<file path="config.mk">
export PLATFORM = asap7
export DESIGN_NAME = if_predict_stage
export DESIGN_NICKNAME = d
export VERILOG_FILES = /design/src/rtl/if_predict_stage.sv
export SDC_FILE = /design/constraint.sdc
export NUM_CORES = 1
export LEC_CHECK = 0
export ABC_CLOCK_PERIOD_IN_PS = 770
export BUFFER_PORTS_ARGS = -buffer_cell BUFx2_ASAP7_75t_R
export CAP_MARGIN = 20
export CELL_PAD_IN_SITES_DETAIL_PLACEMENT = 1
export CELL_PAD_IN_SITES_GLOBAL_PLACEMENT = 1
export CORE_MARGIN = 1
export CORE_UTILIZATION = 45
export CORNER = TC
export DETAILED_ROUTE_END_ITERATION = 16
export PLACE_DENSITY = 0.83
export SLEW_MARGIN = 20
export SYNTH_ARGS = -nofsm -noshare
export SYNTH_HDL_FRONTEND = slang
export SYNTH_SLANG_ARGS = --single-unit
</file>
<file path="constraint.sdc">
# times in ps, capacitances in fF
create_clock -name CLK -period 770 [get_ports CLK]
set_clock_uncertainty 20 [all_clocks]
set_input_delay 77 -clock CLK [delete_from_list [all_inputs] [get_ports CLK]]
set_output_delay 77 -clock CLK [all_outputs]
set_load 5 [all_outputs]
</file>
<file path="src/rtl/if_predict_stage.sv">
// IF-stage fetch/predict unit: holds the PC, predicts the next fetch address from the
// 2-bit branch buffer (B-type) or always-taken (JAL), and registers the fetch into IF/ID.
module if_predict_stage #(
    parameter logic [31:0] RESET_PC = 32'h0000_0000,
    parameter int          IDX_W    = 4,
    parameter logic [31:0] NOP_INST = 32'h0000_0013
) (
    input  logic             CLK,
    input  logic             RST,
    input  logic             Stall,
    input  logic             Redirect,
    input  logic [31:0]      RedirectPC,
    output logic [31:0]      InstAddr,
    input  logic [31:0]      InstData,
    output logic [IDX_W-1:0] ReadNum,
    input  logic [1:0]       current_state,
    output logic [31:0]      PC_ID,
    output logic [31:0]      Inst_ID,
    output logic             PredTaken_ID,
    output logic [1:0]       current_state_ID,
    output logic [IDX_W-1:0] WriteNum_ID,
    output logic             Valid_ID
);

    localparam logic [6:0] OPC_BRANCH  = 7'b1100011;
    localparam logic [6:0] OPC_JAL     = 7'b1101111;
    localparam logic [1:0] STATE_RESET = 2'b01;

    logic [31:0]      r_pc;
    logic [31:0]      r_pc_id;
    logic [31:0]      r_inst_id;
    logic             r_pred_taken_id;
    logic [1:0]       r_state_id;
    logic [IDX_W-1:0] r_write_num_id;
    logic             r_valid_id;

    logic [6:0]       w_opcode;
    logic             w_is_branch;
    logic             w_is_jal;
    logic [31:0]      w_imm_b;
    logic [31:0]      w_imm_j;
    logic [31:0]      w_imm;
    logic             w_taken;
    logic [31:0]      w_next_pc;
    logic [IDX_W-1:0] w_read_num;

    // Fetch address and buffer index are direct views of the PC, with no register stage.
    assign w_read_num = r_pc[IDX_W+1:2];
    assign InstAddr   = r_pc;
    assign ReadNum    = w_read_num;

    assign w_opcode    = InstData[6:0];
    assign w_is_branch = (w_opcode == OPC_BRANCH);
    assign w_is_jal    = (w_opcode == OPC_JAL);

    assign w_imm_b = {{20{InstData[31]}}, InstData[7], InstData[30:25], InstData[11:8], 1'b0};
    assign w_imm_j = {{12{InstData[31]}}, InstData[19:12], InstData[20], InstData[30:21], 1'b0};

    // JALR is deliberately not predicted; ID corrects it through Redirect.
    always_comb begin
        w_imm   = w_imm_b;
        w_taken = 1'b0;
        if (w_is_jal) begin
            w_imm   = w_imm_j;
            w_taken = 1'b1;
        end else if (w_is_branch) begin
            w_imm   = w_imm_b;
            w_taken = current_state[1];
        end
    end

    assign w_next_pc = w_taken ? (r_pc + w_imm) : (r_pc + 32'd4);

    always_ff @(posedge CLK or negedge RST) begin
        if (!RST) begin
            r_pc <= RESET_PC;
        end else if (Redirect) begin
            r_pc <= RedirectPC;
        end else if (!Stall) begin
            r_pc <= w_next_pc;
        end
    end

    // A redirect squashes the wrong-path fetch even when ID is also asking for a stall.
    always_ff @(posedge CLK or negedge RST) begin
        if (!RST) begin
            r_pc_id         <= 32'd0;
            r_inst_id       <= NOP_INST;
            r_pred_taken_id <= 1'b0;
            r_state_id      <= STATE_RESET;
            r_write_num_id  <= '0;
            r_valid_id      <= 1'b0;
        end else if (Redirect) begin
            r_pc_id         <= 32'd0;
            r_inst_id       <= NOP_INST;
            r_pred_taken_id <= 1'b0;
            r_state_id      <= STATE_RESET;
            r_write_num_id  <= '0;
            r_valid_id      <= 1'b0;
        end else if (!Stall) begin
            r_pc_id         <= r_pc;
            r_inst_id       <= InstData;
            r_pred_taken_id <= w_taken;
            r_state_id      <= current_state;
            r_write_num_id  <= w_read_num;
            r_valid_id      <= 1'b1;
        end
    end

    assign PC_ID            = r_pc_id;
    assign Inst_ID          = r_inst_id;
    assign PredTaken_ID     = r_pred_taken_id;
    assign current_state_ID = r_state_id;
    assign WriteNum_ID      = r_write_num_id;
    assign Valid_ID         = r_valid_id;

endmodule
</file>
==> impl_metrics.csv, run 1 <==
group,metric,value,unit
status,outcome,"completed",
clock_network,numCtsBuffers,9,
synth,synth_area_per_cell,0.1236,um2
floorplan,die_h,18.52,um
clock_network,cts.repair.resized,0,
setup_path,worstPathMaxFanout,6,
setup_path,regToRegSetupSlack,185,ps
floorplan,core.rowCount,60,
floorplan,pin_count,178,
timing,setup_viol,0,
route,vias,10100,
route,drt_wl_total,3341,um
grt,first_global_vias,9566,
grt,grt_max_degree,79,
timing,hold_ws,4.461,ps
grt,grtUsageTotal,11.58,%
clock_network,clk_latency,69,ps
timing,drv_slew,0,
setup_path,cp.arrival,617,ps
timing,worst_slew_margin_rel,28.11,%
synth,synth_cell_type_count,37,
setup_path,worstSetupPathType,"flop to flop",
power,p_leak,98.49,nW
synth,ys_warn_count,1,
final_layout,regArea,37.91,um2
power,cellPowerDensity,3131,mW/mm2
final_layout,num-fill-cells,1971,
final_layout,fin_area,140.3,um2
final_layout,nets,1283,
grt,grt_overflow,0,
timing,rsz0062_at_grt,"no",
setup_path,cp.required,802,ps
synth,synth_common_cells,"INVx1, AO21x1, AND2x2, DFFASRHQNx1, BUFx2",
placement,place_congestion,0.5801,
power,p_total,0.4394,mW
power,ir_worst_vdd,1157,uV
floorplan,die-area,343.0,um2
clock_network,cts_hold_buf,0,
placement,io_buffers,177,
floorplan,fp.coreArea,266.8,um2
floorplan,chipWidth,18.52,um
floorplan,initial_core_util,46.03,%
synth,synth_area_leaders,"DFFASRHQNx1, AO21x1, AND2x2",
synth,synth_area,122.8,um2
clock_network,clockBufferDepth,2,
clock_network,path_clk_slew,30,ps
final_layout,areaGrowthSynthToFinish,14.25,%
worst_hold_path,worstHoldPathType,"input port to flop",
clock_network,clockRootBuffer,"BUFx4",
synth,synth_largest_area_cell,"DFFASRHQNx1",
setup_path,startpoint_type,"flop",
synth,synth-seq-cells,100,
route,drt_pass1_iterations,4,
route,ant_nets,0,
route,vias_per_cell,7.555,
timing,min_period,585.2,ps
synth,synth-async-reset-ratio,100.0,%
route,drt_iter0_drc,234,
final_layout,antenna_cells,0,
synth,synth_cells,994,
run,maxCapViolations,0,
final_layout,multi_input_area,73.50,um2
synth,yosysSeqAreaShare,30.86,%
timing,worst_slew_pin_slew,230.0,ps
timing,finalHoldViolCount,0,
clock_network,cts_setup_buffers,0,
timing,setup_tns,0,ps
synth,ys.flop_type,"DFFASRHQNx1",
setup_path,endpoint_kind,"flop",
synth,post-synth-top-count-cell,"INVx1",
grt,grt_pass1_wl,5084,um
clock_network,cts_tree,"done",
placement,hpwl,2468,um
timing,final.period_utilization,76.00,%
final_layout,drive_gt1_share,43.30,%
route,drc,0,
clock_network,htreeDepth,3,
placement,dpl_cell_area,138.7,um2
route,wire_per_inst,2.499,um
timing,max_freq,1.709,GHz
synth,netlist.area_leader.share,30.86,%
clock_network,cts_sinks,100,
flip-flops by register name (all words and copies together) (netlist names):
name,flops
InstAddr,32
Inst_ID,32
PC_ID,32
PredTaken_ID,1
Valid_ID,1
current_state_ID,2
final timing paths:
kind	from	to	cells after the start
max reg2reg	InstAddr[3]	InstAddr[31]	11
min in group asynchronous	RST	Inst_ID[12]	2
max	InstAddr[3]	InstAddr[31]	11
max in group asynchronous	RST	current_state_ID[0]	3
min	RedirectPC[4]	InstAddr[4]	2
min reg2reg	PredTaken_ID	PredTaken_ID	2
logic make-up (layout without fill, tap and decap cells):
logic type / count (synthesis) / count (layout) / share of synthesized area [%]
DFF: 100 / 100 / 30.86
buffers and inverters: 208 / 332 / 9.259
adders and majority gates: 11 / 11 / 1.235
and+or+nand+nor: 327 / 327 / 24.35
AOI/OAI and AO/OA: 283 / 283 / 25.90
xor gates and xnor gates: 64 / 64 / 8.357
other: 1 / 100 / 0.03561
through the flow:
step                      std cells  util [%]  setup WS [ps]
after floorplan                1093         -          145.3
after global placement         1319     51.97          131.8
after detailed placement       1319     51.97          122.0
after CTS                      1335     52.54          186.7
after global routing           1337     52.59          171.0
final                          1337     52.59          184.8
power by group:
part / internal (mW) / switching [mW] / leakage, nW
combinational: 0.0972 / 0.114 / 80.2
sequential: 0.126 / 0.0180 / 16.5
clock: 0.0273 / 0.0574 / 1.75
total: 0.250 / 0.189 / 98.5
worst max-delay path, stage by stage (launching register included):
cell,delay (ps)
DFFASRHQNx1,86
OR4x1,62
OR5x1,75
OR3x1,55
OR5x1,66
OR5x1,64
OR3x1,44
NOR2x1,16
XNOR2x2,26
AO21x1,21
AOI22x1,13
NAND2x1,16
layout make-up:
class	count	area share, %
Tap cell	120	2.494
Clock buffer	11	0.7585
Multi-Input combinational cell	685	52.38
Tie cell	100	3.117
Sequential cell	100	27.02
Clock inverter	5	0.3221
Inverter	130	4.073
Timing Repair Buffer	186	9.840
routing by layer:
layer | up-vias | wire length (um) | GRT usage (%)
M7 | - | 0 | 0
M6 | 0 | 0 | 0
M5 | 0 | 108 | 2.629
M4 | 115 | 298 | 2.830
M3 | 636 | 1717 | 24.78
M2 | 5647 | 1217 | 25.98
M1 | 3703 | - | -
layout by cell type (no fill, tap or decap), types with 14 or more instances in the layout:
| cell type | Yosys | routed |
|---|---|---|
| TIEHIx1 | 1 | 100 |
| AND2x2 | 105 | 105 |
| INVx1 | 130 | 128 |
| NAND2x1 | 73 | 73 |
| OAI21x1 | 14 | 14 |
| OR3x1 | 33 | 33 |
| OR4x1 | 15 | 15 |
| XOR2x2 | 16 | 16 |
| AOI21x1 | 18 | 18 |
| XNOR2x2 | 48 | 48 |
| OR2x2 | 27 | 27 |
| OA21x2 | 36 | 36 |
| BUFx2 | 78 | 179 |
| AND4x1 | 14 | 14 |
| NOR2x1 | 18 | 18 |
| OA211x2 | 60 | 60 |
| AO21x1 | 107 | 107 |
| DFFASRHQNx1 | 100 | 100 |
| AND3x1 | 18 | 18 |
(Power assumes the default switching activity.)
==> inputs of run 2 (changes only) <==
--- a/config.mk
+++ b/config.mk
@@ -5,16 +5,16 @@
 export SDC_FILE = /design/constraint.sdc
 export NUM_CORES = 1
 export LEC_CHECK = 0
-export ABC_CLOCK_PERIOD_IN_PS = 770
+export ABC_CLOCK_PERIOD_IN_PS = 480
 export BUFFER_PORTS_ARGS = -buffer_cell BUFx2_ASAP7_75t_R
 export CAP_MARGIN = 20
 export CELL_PAD_IN_SITES_DETAIL_PLACEMENT = 1
 export CELL_PAD_IN_SITES_GLOBAL_PLACEMENT = 1
 export CORE_MARGIN = 1
-export CORE_UTILIZATION = 45
+export CORE_UTILIZATION = 40
 export CORNER = TC
 export DETAILED_ROUTE_END_ITERATION = 16
-export PLACE_DENSITY = 0.83
+export PLACE_DENSITY = 0.78
 export SLEW_MARGIN = 20
 export SYNTH_ARGS = -nofsm -noshare
 export SYNTH_HDL_FRONTEND = slang
==> constraint.sdc (replaced) <==
# times in ps, capacitances in fF
create_clock -name CLK -period 480 [get_ports CLK]
set_clock_uncertainty 20 [all_clocks]
set_input_delay 48 -clock CLK [delete_from_list [all_inputs] [get_ports CLK]]
set_output_delay 48 -clock CLK [all_outputs]
set_load 5 [all_outputs]
==> impl_metrics.csv, run 2 (same netlist as run 1, synthesis figures left out) <==
group,metric,value,unit
status,outcome,"finished, violations left",
status,violations,"negative setup slack",
setup_path,cpPeakStageDelay,67,ps
timing,worst_slew_pin_slew,199.5,ps
timing,setup_tns,-3.858,ps
timing,worst_slew_margin_rel,37.67,%
route,dr_wl_m4,340,um
final_layout,antenna_cells,0,
setup_path,regToRegSetupSlack,-4,ps
floorplan,initial_core_util,40.63,%
floorplan,pin_count,178,
placement,hpwl,2629,um
clock_network,clk_latency,71,ps
grt,first_global_vias,10150,
final_layout,num-fill-cells,2254,
final_layout,final_cell_mix,"BUFx2, INVx1, AO21x1, AND2x2",
setup_path,worst_r2r_path_depth,11,
placement,io_buffers,177,
grt,grt_max_degree,59,
power,cellPowerDensity,4882,mW/mm2
setup_path,startpoint_type,"flop",
floorplan,fp.coreArea,302.3,um2
final_layout,drive_gt1_share,50.07,%
setup_path,cp.arrival,520,ps
setup_path,cp.required,516,ps
floorplan,chipWidth,19.52,um
power,p_leak,115.7,nW
timing,max_freq,2.067,GHz
setup_path,worstSetupPathType,"flop to flop",
route,drt_pass1_iterations,4,
worst_hold_path,worstHoldPathType,"input port to flop",
floorplan,core.rowCount,64,
power,p_clk_share,19.1,%
timing,rsz0062_at_grt,"yes",
route,m3_length,1873,um
timing,finalHoldViolCount,0,
power,p_total,0.7534,mW
timing,drv_slew,0,
power,ir_worst_vdd,1357,uV
route,wire_per_inst,2.420,um
worst_hold_path,whs_endpoint,"InstAddr[28]",
power,power_frac_seq,29.3,%
clock_network,clockRootBuffer,"BUFx4",
timing,setup_viol,2,
clock_network,cts_tree,"done",
setup_path,startpoint,"InstAddr[2]",
worst_hold_path,hp-start,"RedirectPC[28]",
run,maxCapViolations,0,
grt,grtUsageTotal,11.41,%
setup_path,path_cells,"OR4x1, OR5x1, OR3x1, OR5x1, OR5x1, OR3x1, BUFx3, OAI21x1, OA21x2, OA21x2, AO21x1",
final_layout,mostFrequentLayoutCell,"BUFx2",
clock_network,htreeDepth,3,
route,vias,10830,
power,p_switching,0.3141,mW
power,switching_share,41.69,%
floorplan,die_h,19.52,um
worst_hold_path,hold_depth,5,
route,drc,0,
final_layout,areaGrowthSynthToFinish,25.65,%
setup_path,worstPathMaxFanout,4,
clock_network,numCtsBuffers,9,
placement,place_congestion,0.5697,
setup_path,cpMaxStageDelayCell,"DFFASRHQNx1",
route,m2_length,1327,um
power,cell_internal_pwr,0.4392,mW
timing,final.period_utilization,100.8,%
setup_path,critPathMostFrequentCell,"OR5x1",
setup_path,endpoint_kind,"flop",
power,p_comb_share,51.7,%
setup_path,r2r-start,"InstAddr[2]",
grt,grt_overflow,0,
floorplan,die-area,381.1,um2
clock_network,cts_sinks,100,
route,drt_iter0_drc,250,
timing,min_period,483.8,ps
route,vias_per_cell,7.198,
clock_network,path_clk_slew,34,ps
route,drt_wl_total,3640,um
setup_path,r2r_end,"InstAddr[30]",
final_layout,nets,1442,
grt,grt_pass1_wl,5492,um
route,ant_nets,0,
timing,worst_slack,-3.817,ps
clock_network,clockBufferDepth,2,
run 2: changes by cell type in the layout (fill, tap and decap cells not counted), sizes merged:
cell and change:
INV -2, CKINVDC +1, BUF +160
run 2: how the worst max path moves through the flow:
stage	cells after the start	to	slack [ps]
5_1_grt	11	InstAddr[30]	-15
2_1_floorplan	19	InstAddr[21]	-75
6_report	11	InstAddr[30]	-4
4_1_cts	11	InstAddr[30]	-11
3_5_place_dp	17	InstAddr[23]	-59
3_3_place_gp	17	InstAddr[23]	-53
run 2: critical path, delay by kind of cell (launching register included):
family                 cells  cell delay (ps)
buffers and inverters      1               23
AO/OA/AOI/OAI              4               70
AND/OR/NAND/NOR            6              286
flip-flops                 1               67
run 2: area by class of cell:
cell class / instances / area [um2] / share of cell area (%)
clock buffer: 12 / 1.239 / 0.8030
clock inverter: 4 / 0.5978 / 0.3873
inverter: 130 / 5.715 / 3.703
multi-input combinational: 685 / 73.79 / 47.81
sequential: 100 / 37.91 / 24.56
tap: 128 / 3.732 / 2.419
tie: 100 / 4.374 / 2.834
timing repair buffer: 345 / 26.97 / 17.48
run 2: power by group through the flow:
stage | clock network (mW) | logic (mW) | registers, mW
6_report | 0.144 | 0.389 | 0.221
5_1_grt | 0.152 | 0.405 | 0.222
4_1_cts | 0.145 | 0.387 | 0.221
3_5_place_dp | 0 | 0.377 | 0.226
3_3_place_gp | 0 | 0.374 | 0.226
2_1_floorplan | 0 | 0.288 | 0.221
run 2: timing repair:
item                                    in CTS  in global routing
endpoints found under the setup margin       4                  7
pin swaps                                    4                 11
setup buffers                                0                  3
endpoints found under the hold margin       89                  9
gates cloned                                 0                  0
resized for setup                            0                  2
hold buffers                                63                  9
run 2: metal layers:
metal / vias up / part of all wire [%] / GRT usage [%]
M5: 0 / 2.7 / 2.487
M6: 0 / 0 / 0
M7: - / 0 / 0
M1: 4021 / - / -
M4: 102 / 9.3 / 3.145
M2: 6067 / 36 / 24.94
M3: 636 / 51 / 24.64
run 2: stage by stage:
| step | cells | area (um2) | hold slack (ps) | setup WS [ps] | utilization, % |
|---|---|---|---|---|---|
| floorplan | 1093 | 127.5 | 1.332 | -74.60 | - |
| global placement | 1416 | 147.1 | 50.34 | -52.88 | 48.65 |
| detailed placement | 1416 | 147.1 | 50.31 | -58.85 | 48.65 |
| CTS | 1495 | 153.5 | 1.624 | -11.40 | 50.78 |
| global route | 1504 | 154.3 | 0.2986 | -14.59 | 51.05 |
| finish | 1504 | 154.3 | 3.534 | -3.817 | 51.05 |
